[src/rtl/uart_rx_pkg.sv]
// Shared types and constants for the UART receiver frame controller.
// Break detection is added to uart_rx_fsm when UART_RX_BREAK_DET_EN is defined.
package uart_rx_pkg;

    typedef enum logic [2:0] {
        IDLE   = 3'd0,
        START  = 3'd1,
        DATA   = 3'd2,
        PARITY = 3'd3,
        STOP   = 3'd4
    } state_t;

    localparam int DATA_WIDTH_DEF = 8;

    localparam int PRESCALE_8  = 8;
    localparam int PRESCALE_16 = 16;
    localparam int PRESCALE_32 = 32;

    localparam logic PAR_EVEN = 1'b0;
    localparam logic PAR_ODD  = 1'b1;

    function automatic logic prescale_legal(input int prescale);
        return (prescale == PRESCALE_8) || (prescale == PRESCALE_16) ||
               (prescale == PRESCALE_32);
    endfunction

endpackage

[src/rtl/uart_rx_edge_bit_counter.sv]
// Oversampling edge counter and bit counter for one UART frame.
// Held at zero while disabled; strobes mark the last edge and the sampling edge of each bit.
module uart_rx_edge_bit_counter #(
    parameter int PRESCALE_W = 6,
    parameter int BIT_W      = 4
) (
    input  logic                  clk,
    input  logic                  rst,
    input  logic                  enable,
    input  logic [PRESCALE_W-1:0] prescale,
    output logic [PRESCALE_W-1:0] edge_count,
    output logic [BIT_W-1:0]      bit_cnt,
    output logic                  wrap,
    output logic                  decision
);

    logic [PRESCALE_W-1:0] last_edge;
    logic [PRESCALE_W-1:0] decision_edge;

    assign last_edge     = prescale - PRESCALE_W'(1);
    assign decision_edge = prescale - PRESCALE_W'(2);

    // Strobes are not gated by enable so the FSM can use them to derive enable itself.
    assign wrap     = (edge_count == last_edge);
    assign decision = (edge_count == decision_edge);

    always_ff @(posedge clk) begin
        if (rst || !enable) begin
            edge_count <= '0;
            bit_cnt    <= '0;
        end else if (wrap) begin
            edge_count <= '0;
            bit_cnt    <= bit_cnt + BIT_W'(1);
        end else begin
            edge_count <= edge_count + PRESCALE_W'(1);
        end
    end

endmodule

[src/rtl/uart_rx_fsm.sv]
// UART receive frame controller: start detect, deserialization, parity/stop checks.
// Define UART_RX_BREAK_DET_EN to generate the break_det pulse; otherwise it is tied low.
module uart_rx_fsm
    import uart_rx_pkg::*;
#(
    parameter int DATA_WIDTH = DATA_WIDTH_DEF,
    parameter int PRESCALE_W = 6
) (
    input  logic                  clk,
    input  logic                  rst,
    input  logic                  RX_IN,
    input  logic [PRESCALE_W-1:0] Prescale,
    input  logic                  PAR_EN,
    input  logic                  PAR_TYP,
    input  logic                  sampled_bit,
    output logic [PRESCALE_W-1:0] edge_count,
    output logic                  data_sample_en,
    output logic [DATA_WIDTH-1:0] P_DATA,
    output logic                  data_valid,
    output logic                  par_err,
    output logic                  stp_err,
    output logic                  strt_glitch,
    output logic                  break_det
);

    // state  | meaning
    // IDLE   | line idle, waiting for a low RX_IN with a legal Prescale
    // START  | start bit; rejected as a glitch if it samples high
    // DATA   | DATA_WIDTH data bits, LSB first
    // PARITY | optional parity bit
    // STOP   | stop bit; frame outcome pulses are issued here

    localparam int BIT_W = $clog2(DATA_WIDTH + 3);

    state_t                state;
    logic [PRESCALE_W-1:0] prescale_q;
    logic                  par_en_q;
    logic                  par_typ_q;
    logic                  par_mis;
    logic [BIT_W-1:0]      bit_cnt;
    logic [BIT_W-1:0]      data_idx;
    logic                  wrap;
    logic                  decision;
    logic                  glitch_now;
    logic                  run;
    logic                  par_exp;

    // A rejected start drops enable on the same edge so the counter is already clear in IDLE.
    assign glitch_now = (state == START) && decision && sampled_bit;
    assign run        = (state != IDLE) && !glitch_now;
    assign data_idx   = bit_cnt - BIT_W'(1);
    assign par_exp    = (par_typ_q == PAR_ODD) ? ~^P_DATA : ^P_DATA;

    uart_rx_edge_bit_counter #(
        .PRESCALE_W (PRESCALE_W),
        .BIT_W      (BIT_W)
    ) u_counter (
        .clk        (clk),
        .rst        (rst),
        .enable     (run),
        .prescale   (prescale_q),
        .edge_count (edge_count),
        .bit_cnt    (bit_cnt),
        .wrap       (wrap),
        .decision   (decision)
    );

`ifdef UART_RX_BREAK_DET_EN
    logic break_q;
    assign break_det = break_q;
`else
    assign break_det = 1'b0;
`endif

    always_ff @(posedge clk) begin
        if (rst) begin
            state          <= IDLE;
            prescale_q     <= PRESCALE_W'(PRESCALE_8);
            par_en_q       <= 1'b0;
            par_typ_q      <= PAR_EVEN;
            par_mis        <= 1'b0;
            data_sample_en <= 1'b0;
            P_DATA         <= '0;
            data_valid     <= 1'b0;
            par_err        <= 1'b0;
            stp_err        <= 1'b0;
            strt_glitch    <= 1'b0;
`ifdef UART_RX_BREAK_DET_EN
            break_q        <= 1'b0;
`endif
        end else begin
            data_valid  <= 1'b0;
            par_err     <= 1'b0;
            stp_err     <= 1'b0;
            strt_glitch <= 1'b0;
`ifdef UART_RX_BREAK_DET_EN
            break_q     <= 1'b0;
`endif
            case (state)
                IDLE: begin
                    if (!RX_IN && prescale_legal(int'(Prescale))) begin
                        state          <= START;
                        prescale_q     <= Prescale;
                        par_en_q       <= PAR_EN;
                        par_typ_q      <= PAR_TYP;
                        par_mis        <= 1'b0;
                        data_sample_en <= 1'b1;
                    end
                end
                START: begin
                    if (glitch_now) begin
                        strt_glitch    <= 1'b1;
                        state          <= IDLE;
                        data_sample_en <= 1'b0;
                    end else if (wrap) begin
                        state <= DATA;
                    end
                end
                DATA: begin
                    if (decision) begin
                        for (int i = 0; i < DATA_WIDTH; i++) begin
                            if (data_idx == BIT_W'(i)) begin
                                P_DATA[i] <= sampled_bit;
                            end
                        end
                    end
                    if (wrap && (bit_cnt == BIT_W'(DATA_WIDTH))) begin
                        state <= par_en_q ? PARITY : STOP;
                    end
                end
                PARITY: begin
                    if (decision) begin
                        par_mis <= (sampled_bit != par_exp);
                    end
                    if (wrap) begin
                        state <= STOP;
                    end
                end
                STOP: begin
                    // Registered at the sampling edge so the pulses land on the wrap cycle.
                    if (decision) begin
                        par_err    <= par_mis;
                        stp_err    <= !sampled_bit;
                        data_valid <= !par_mis && sampled_bit;
`ifdef UART_RX_BREAK_DET_EN
                        break_q    <= !sampled_bit && (P_DATA == '0);
`endif
                    end
                    if (wrap) begin
                        state          <= IDLE;
                        data_sample_en <= 1'b0;
                    end
                end
                default: begin
                    state          <= IDLE;
                    data_sample_en <= 1'b0;
                end
            endcase
        end
    end

endmodule
[config.mk]
export PLATFORM = ihp-sg13g2
export DESIGN_NAME = uart_rx_fsm
export DESIGN_NICKNAME = d
export VERILOG_FILES = /design/src/rtl/uart_rx_pkg.sv /design/src/rtl/uart_rx_edge_bit_counter.sv /design/src/rtl/uart_rx_fsm.sv
export SDC_FILE = /design/constraint.sdc
export NUM_CORES = 1
export LEC_CHECK = 0
export ABC_AREA = 0
export CAP_MARGIN = 20
export CORE_ASPECT_RATIO = 1.5
export CORE_MARGIN = 25
export CORE_UTILIZATION = 25
export CTS_CLUSTER_DIAMETER = 80
export DETAILED_ROUTE_END_ITERATION = 16
export DONT_BUFFER_PORTS = 1
export HOLD_SLACK_MARGIN = 0.12
export PLACE_DENSITY_LB_ADDON = 0.08
export SYNTH_ARGS = -nofsm -noshare
export SYNTH_HDL_FRONTEND = slang
export SYNTH_SLANG_ARGS = --single-unit
[constraint.sdc]
create_clock -name clk -period 2.07 [get_ports clk]
set_clock_uncertainty 0.05 [all_clocks]
set_input_delay 0.207 -clock clk [delete_from_list [all_inputs] [get_ports clk]]
set_output_delay 0.207 -clock clk [all_outputs]
set_load 0.005 [all_outputs]
==> results of run 1 <==
cell families (layout without fill, tap and decap cells):
kind of cell / count (synthesis) / in the layout
compound gates: 37 / 37
xor+xnor: 27 / 27
buf+inv: 21 / 43
flops: 35 / 35
mux: 6 / 6
other cells: 2 / 36
simple gates: 112 / 112
worst max-delay path by stage:
stage	from	end	slack (ns)
4_1_cts	state[1]	prescale_q[5]	0.15
6_report	state[1]	prescale_q[5]	0.35
3_3_place_gp	u_counter.edge_count[2]	P_DATA[2]	0.34
3_5_place_dp	u_counter.edge_count[2]	P_DATA[0]	0.35
2_1_floorplan	u_counter.edge_count[2]	P_DATA[7]	0.57
5_1_grt	state[0]	prescale_q[5]	0.12
per-stage QoR:
step,setup slack [ns],power [mW],util
after floorplan,0.574,0.954,-
after global placement,0.341,0.954,0.272
after detailed placement,0.347,0.954,0.272
after CTS,0.146,1.51,0.295
after global routing,0.120,1.54,0.297
final,0.351,1.49,0.297
flip-flops by register name, summed over array words and instances, names as in the netlist:
name                  flops
P_DATA                    8
prescale_q                6
u_counter.edge_count      6
u_counter.bit_cnt         4
state                     3
data_sample_en            1
data_valid                1
par_en_q                  1
par_err                   1
par_mis                   1
par_typ_q                 1
stp_err                   1
strt_glitch               1
area by class of cell:
type,instances,area [um2]
Sequential cell,35,1710
Fill cell,1022,10300
Timing Repair Buffer,19,192
Clock buffer,9,212
Clock inverter,5,27.2
Inverter,10,54.4
Multi-Input combinational cell,182,1890
Tie cell,36,261
where the power goes:
| part | switching (mW) | total [mW] | internal [mW] |
|---|---|---|---|
| combinational | 0.0263 | 0.0413 | 0.0150 |
| sequential | 0.00197 | 0.918 | 0.916 |
| clock | 0.207 | 0.534 | 0.326 |
| total | 0.236 | 1.49 | 1.26 |
repair_timing:
| action | CTS | global route |
|---|---|---|
| setup endpoints to repair | 0 | 1 |
| endpoints found under the hold margin | 19 | 0 |
| resized for setup | 0 | 1 |
| hold buffers | 6 | 0 |
| setup buffers | 0 | 0 |
cells in the mapped netlist:
cell,count,area share
and2_1,6,0.014
nand3_1,6,0.014
or2_1,2,0.0048
o21ai_1,18,0.043
nand4_1,11,0.032
nand3b_1,4,0.013
buf_2,1,0.0024
buf_1,9,0.017
nor2b_1,9,0.022
nand2b_1,5,0.012
a221oi_1,3,0.012
and3_1,1,0.0034
tiehi,1,0.0019
or4_1,1,0.0039
nand2_1,16,0.031
inv_1,10,0.014
nor3_1,4,0.0096
a21oi_1,16,0.039
dfrbpq_1,35,0.46
xnor2_1,24,0.092
xor2_1,3,0.012
buf_8,1,0.0063
mux2_1,6,0.029
nor4_1,12,0.035
tielo,1,0.0019
or3_1,4,0.013
nor4_2,1,0.0058
nor2_1,29,0.056
and4_1,1,0.0039
worst max-delay path, stage by stage, from the launching register on:
cell and delay, ns:
dfrbpq_1 0.23, nor3_1 0.25, nand2_1 0.28, nor2_2 0.25, nand2_1 0.09, a21oi_1 0.07, dlygate4sd3_1 0.37
layer usage:
metal	wire length, um	track usage	up-vias
Metal4	303	0.00401	2
Metal1	-	-	935
Metal2	4850	0.107	741
Metal3	3250	0.0568	28
Metal5	6	0	-
==> metrics, run 1 <==
status=completed; overflow left after global routing=0; layout cell share with drive strength beyond 1=0.0372; vias in the first global route=~1800; WL/cell=around 28 um; max-cap viol count=0; R2R setup slack=0.35 ns; RSZ-0062 raised after global routing=false; FF-to-FF End=prescale_q[5]; Mapped Area=3770 um2; Max VDD drop=2600 uV; Final GP Congestion=0.512; Distinct cells, synth=29; DRT iter0 DRCs=69; NumNets Final=about 310; via count=~1700; Die Width=around 150 um; setup tns final=0 ns; Starting Density=0.257; hold depth=2; clock latency on the worst-skew pair=0.17 ns; mux contribution to synthesized area=0.0289; HP Class=primary input to flop; dpl cells=between 200 and 300; DP HPWL=around 6400 um; CP Max Fanout=7; first drt pass iteration count=4; Critical Path RT=2.08 ns; Root Driver=buf_8; Final Cell Area=~4400 um2; worst reg2reg path depth=6; Tcrit/Tclk final=0.830; fin cells=roughly 300; placed cell areas=between 3000 and 4000 um2; Slew Viols, Final=0; antenna violations before repair=0; XOR/XNOR Fraction of Synth Area=0.104; hold path start=rst; Compound-Gate Fraction of Synth Area=0.0934; TAP cells=0; synthesis-to-layout area growth=15.5%; remaining antenna violation count=0; Ys Warns=1; Hold Path Sink=prescale_q[2]; die area=around 30000 um2; H-tree depth=3; CTS Buf Count=9; CTS tree=done; Clock Sinks=35; fmax=around 580 MHz; hold slack=0.133 ns; Worst-path clk slew=~0.030 ns; vias per inst=around 5.8; Ports=32; reg2reg start=state[1]; global-route wire length before repair=between 10000 and 15000 um; critical path class=flop to flop; DR DRC count=0; total track usage=0.0405; most frequent cells in the layout=dfrbpq_1, tiehi, nor2_1; clk buf depth=2; clock period minus worst slack=~1.7 ns; simple-gate share of the synthesized area=0.274; worst-margin pin slew=approximately 0.43 ns; largest family of logic cells by synthesized area=simple AND/OR/NAND/NOR gates; placeable core area=14600 um2; Seq/Total Area, Yosys=0.455; Pleak=roughly 650 nW; max-fanout violation count=0; DIE HEIGHT=200 um; FP Rows=39; Worst setup SP type=flop; Arr. time, crit path=1.73 ns; final wirelength=8410 um; n_diodes=0; port buffer count=0; Worst setup EP type=flop; Hold Vio Cnt, Final=0; Pwr Density=343 nW/um2; syn avg cell area=roughly 16 um2; Max-slew headroom=0.827; largest net degree at the start of global routing=20; final setup vio count=0; post-synthesis cell count=between 200 and 250; Yosys reg bits=35
Power figures use the tool's default switching activity.
==> run 2: changes to the inputs <==
Settings changed: ABC_AREA 0 to 1.
Clock period 2.07 ns to 1.6 ns, I/O delays scaled along.
==> run 2 against run 1 <==
Effect of this change:
- critical endpoint is now P_DATA[1]
- flip-flop and latch count unchanged
- fmax increased by 19%
- highest routed layer is now Metal4
- combinational power increased to 7.5 times the previous value
==> metrics, run 2 <==
status=completed; layout cell share with drive strength beyond 1=0.0748; Slew Viols, Final=0; remaining antenna violation count=0; Final GP Congestion=0.484; max FFs per register=8; DIE HEIGHT=between 150 and 200 um; HP Class=primary input to flop; n_diodes=0; Yosys reg bits=35; Max-slew headroom=0.886; most frequent cell after synthesis=nand2_1; overflow left after global routing=0; final wirelength=7760 um; syn avg cell area=around 14 um2; Final Cell Area=roughly 4300 um2; max-fanout violation count=0; first drt pass iteration count=4; CTS Buf Count=9; Switching Power=between 400 and 500 uW; fin cells=321; Biggest register=P_DATA; NumNets Final=330; Pleak=between 600 and 700 nW; Max VDD drop=around 2400 uV; die area=about 29000 um2; vias in the first global route=1752; placed cell areas=3910 um2; Worst setup EP type=flop; Synth area leaders=dfrbpq_1, nand2_1, nor2_1; clk buf depth=2; Sw Share=0.208; Ports=32; most frequent CP cell=a21oi_1; vias per inst=about 5.2; ys flop type=dfrbpq_1; Synth top area share=0.469; via count=between 1500 and 2000; Worst setup SP type=flop; final setup vio count=0; top flop regs=P_DATA x8, prescale_q x6, u_counter.edge_count x6; Die Width=about 150 um; Mapped Area=between 3000 and 4000 um2; Distinct cells, synth=22; max-cap viol count=0; fmax=around 690 MHz; area leader, netlist=dfrbpq_1; Seq/Total Area, Yosys=0.469; antenna violations before repair=0; Hold Vio Cnt, Final=0; Clk pwr share=0.304; DRT iter0 DRCs=69; Arr. time, crit path=1.44 ns; Combinational Power Share=0.136; global-route wire length before repair=approximately 12000 um; Int Power=~1.8 mW; most instantiated cells after synthesis=nand2_1, dfrbpq_1, inv_1, nor2_1, nand3_1; Pwr Density=roughly 530 nW/um2; Clock Sinks=35; H-tree depth=3; Tcrit/Tclk final=0.901; Metal3 routed WL=just over 3000 um; Seq pwr share=0.560; most frequent cells in the layout=nand2_1, inv_1, tiehi; port buffer count=0; CP peak stage delay=about 0.24 ns; synthesis-to-layout area growth=17.5%; Metal4 routed WL=194 um; top routing layer in use=Metal4; DR DRC count=0; Critical Path RT=between 1.5 and 2 ns; critical path class=flop to flop; DP HPWL=between 6000 and 7000 um; Ys Warns=1; clock latency on the worst-skew pair=around 0.17 ns; worst-margin pin slew=approximately 0.29 ns; most common cell after layout, fill and taps aside=nand2_1; TAP cells=0; Critical-path top delay cell=dfrbpq_1; hold slack=roughly 0.15 ns; Starting Density=0.260; dpl cells=between 200 and 300; CTS tree=done; CP Cell Sequence=nor2_2, nand2_1, xnor2_1, a21oi_1, and2_1, nand2_2, nor3_2, nand3_1, a21oi_1; WL/cell=about 24 um; FP Rows=38; Metal2 WL=4540 um; clock period minus worst slack=approximately 1.4 ns; Worst-path clk slew=roughly 0.03 ns; Root Driver=buf_8; total track usage=0.0388; setup tns final=0 ns; CP Max Fanout=6; largest net degree at the start of global routing=12; RSZ-0062 raised after global routing=true; post-synthesis cell count=~260; placeable core area=between 10000 and 15000 um2; Final Power=approximately 2.3 mW
run 2: cell count changes in the layout (fill, tap and decap cells not counted), moves of 13 or more:
cell     change
inv_1       +24
nand2_1     +26
nand3_1     +13
nor3_1      +14
run 2: worst max-delay path, delay by kind of cell, from the launching register on:
kind | cells | cell delay (ns)
and+or+nand+nor | 6 | 0.72
DFF | 1 | 0.24
AOI/OAI and AO/OA | 2 | 0.19
xor gates and xnor gates | 1 | 0.12
run 2: cell type report:
type	count	area, um2
tie cells	36	261
clock inverters	5	27.2
inverters	34	185
flip-flops and latches	35	1720
repair buffers	16	181
fillers	972	9770
clock buffers	9	212
multi-input cells	186	1710
run 2: final timing paths:
check / end / from / slack, ns / depth (start not counted)
max reg2reg: P_DATA[1] / prescale_q[1] / 0.16 / 9
min: data_valid / sampled_bit / 0.15 / 3
min reg2reg: prescale_q[5] / prescale_q[5] / 0.24 / 2
max: P_DATA[1] / prescale_q[1] / 0.16 / 9
run 2: logic make-up (layout without fill, tap and decap cells):
group	Yosys count	count (layout)	synth area share
AND/OR/NAND/NOR	135	135	0.310
AO/OA/AOI/OAI	31	31	0.0769
XOR/XNOR	20	20	0.0794
flip-flops	35	35	0.469
buffers and inverters	39	64	0.0605
other	2	36	0.00397
run 2: metrics by stage:
step	worst slack [ns]	utilization
5_1_grt	-0.00401	0.305
4_1_cts	0.0453	0.303
6_report	0.159	0.305
3_3_place_gp	0.0420	0.278
2_1_floorplan	0.298	-
3_5_place_dp	0.0579	0.278
run 2: per-layer routing:
metal | vias up | track usage
Metal5 | - | 0
Metal4 | 0 | 0.00249
Metal3 | 24 | 0.0564
Metal2 | 691 | 0.102
Metal1 | 947 | -
run 2: power groups by stage:
stage / combinational [mW] / clock [mW] / sequential, mW
floorplan: 0.227 / 0 / 1.28
global placement: 0.295 / 0 / 1.28
detailed placement: 0.293 / 0 / 1.28
CTS: 0.311 / 0.714 / 1.27
global route: 0.348 / 0.758 / 1.27
finish: 0.309 / 0.689 / 1.27
run 2: timing repair:
action                                 4_1_cts  5_1_grt
hold buffers                                 7        0
setup endpoints to repair                    0       13
endpoints found under the hold margin       20        0
setup buffers                                0        2
resized for setup                            0        3
==> run 3: changes to the inputs <==
Settings changed: PLACE_DENSITY_LB_ADDON 0.08 to 0.25.
==> run 3 against run 2 <==
Effect of this change:
- first-iteration DRC count rose by 12%
- combinational power fell by 2%
- fmax rose by 0.26%
- flip-flop and latch count did not move
- critical path type unchanged
- critical endpoint is now u_counter.edge_count[4]
- highest routed layer is now Metal5
- cell area rose by 0.59%
==> metrics, run 3 (synthesis results as in run 2) <==
CP Cell Sequence=xor2_1, xnor2_1, nor2_2, nand3_1, inv_1, nand2_1, nand3_1, nand2b_2, nor3_1; NumNets Final=between 300 and 400; Pwr Density=518 nW/um2; Critical-path top delay cell=dfrbpq_1; Max VDD drop=between 4000 and 5000 uV; Sw Share=0.198; worst-margin pin slew=approximately 0.22 ns; max-fanout violation count=0; R2R setup slack=0.16 ns; RSZ-0062 raised after global routing=true; CTS Buf Count=9; clk buf depth=2; Starting Density=0.260; vias per inst=roughly 5.3; synthesis-to-layout area growth=18.2%; DRT iter0 DRCs=77; largest net degree at the start of global routing=12; most frequent cells in the layout=nand2_1, inv_1, tiehi; HP Class=primary input to flop; setup bufs post-CTS=0; overflow left after global routing=0; final setup vio count=0; CTS tree=done; remaining antenna violation count=0; Int Power=approximately 1.8 mW; sequential cell area=around 1700 um2; most common cell after layout, fill and taps aside=nand2_1; Ports=32; clock period minus worst slack=1.44 ns; Critical Path RT=between 1.5 and 2 ns; Arr. time, crit path=around 1.4 ns; Biggest register=P_DATA; final wirelength=between 7000 and 8000 um; FP Rows=38; Die Width=around 150 um; port buffer count=0; Max-slew headroom=0.913; first drt pass iteration count=4; Util after Layout=0.307; Clk pwr share=0.298; clock latency on the worst-skew pair=between 0.15 and 0.2 ns; layout cell share with drive strength beyond 1=0.0813; max FFs per register=8; Multi-input gate area=between 1500 and 2000 um2; Tcrit/Tclk final=0.899; most frequent CP cell=nand3_1; placeable core area=between 10000 and 15000 um2; total track usage=0.0357; global-route wire length before repair=between 10000 and 15000 um; Pleak=between 600 and 700 nW; DP HPWL=5750 um; CP Max Fanout=6; die area=a little under 30000 um2; Combinational Power Share=0.135; fmax=696 MHz; H-tree depth=3; Switching Power=~440 uW; Root Driver=buf_8; TAP cells=0; top flop regs=P_DATA x8, prescale_q x6, u_counter.edge_count x6; critical path class=flop to flop; via count=approximately 1700; WL/cell=22.3 um; Fillers=about 980; Seq pwr share=0.566; Slew Viols, Final=0; Clock Sinks=35; max-cap viol count=0; vias in the first global route=around 1700; DIE HEIGHT=~200 um; CP peak stage delay=between 0.2 and 0.25 ns; Final GP Congestion=approximately 0.48; Final Power=between 2 and 2.5 mW; Worst-path clk slew=about 0.030 ns; DR DRC count=0; status=completed; antenna violations before repair=0; Hold Vio Cnt, Final=0; Worst setup EP type=flop; Worst setup SP type=flop
run 3: cell count changes in the layout (fill, tap and decap cells not counted), sizes merged:
cell         previous run  this run
buf                    18        16
dlygate4sd3             7         8
antennanp               0         3
run 3: what timing repair did:
action / 4_1_cts / 5_1_grt
resized for setup: 0 / 5
endpoints found under the hold margin: 20 / 0
hold buffers: 8 / 0
endpoints found under the setup margin: 0 / 11
run 3: power by group through the flow:
stage / registers (mW) / logic [mW] / clock network (mW)
after floorplan: 1.28 / 0.227 / 0
final: 1.27 / 0.303 / 0.668
after global placement: 1.28 / 0.286 / 0
after detailed placement: 1.28 / 0.285 / 0
after global routing: 1.27 / 0.347 / 0.727
after CTS: 1.27 / 0.306 / 0.695
run 3: through the flow:
stage	setup TNS (ns)	std cells	worst slack, ns	instance area, um2	hold WS [ns]
after floorplan	0	296	0.298	3900	0.212
after global placement	0	297	0.104	3910	0.177
after detailed placement	0	297	0.102	3910	0.178
after CTS	0	319	0.0888	4280	0.157
after global routing	-0.0139	320	-0.0134	4310	0.168
final	0	323	0.162	4320	0.161
run 3: final cells by class:
| class | count | share of cell area |
|---|---|---|
| tie cells | 36 | 0.0605 |
| multi-input cells | 186 | 0.398 |
| inverters | 34 | 0.0428 |
| repair buffers | 15 | 0.0424 |
| clock inverters | 5 | 0.00630 |
| diodes | 3 | 0.00378 |
| flip-flops and latches | 35 | 0.397 |
| clock buffers | 9 | 0.0491 |
run 3: worst paths after layout:
kind | end | start | cells past startpoint
max | u_counter.edge_count[4] | u_counter.edge_count[5] | 9
min | data_valid | sampled_bit | 3
max reg2reg | u_counter.edge_count[4] | u_counter.edge_count[5] | 9
min reg2reg | prescale_q[5] | prescale_q[5] | 2
run 3: critical path, delay by kind of cell (launching register included):
kind | cells | cell delay (ns)
flip-flops | 1 | 0.22
XOR/XNOR | 2 | 0.35
AND/OR/NAND/NOR | 6 | 0.63
buffers and inverters | 1 | 0.05
run 3: metal layers:
metal	vias to the layer above	wire length [um]	GRT usage
Metal3	34	2740	0.0503
Metal4	3	192	0
Metal5	-	22	0
Metal1	946	-	-
Metal2	739	4250	0.0979
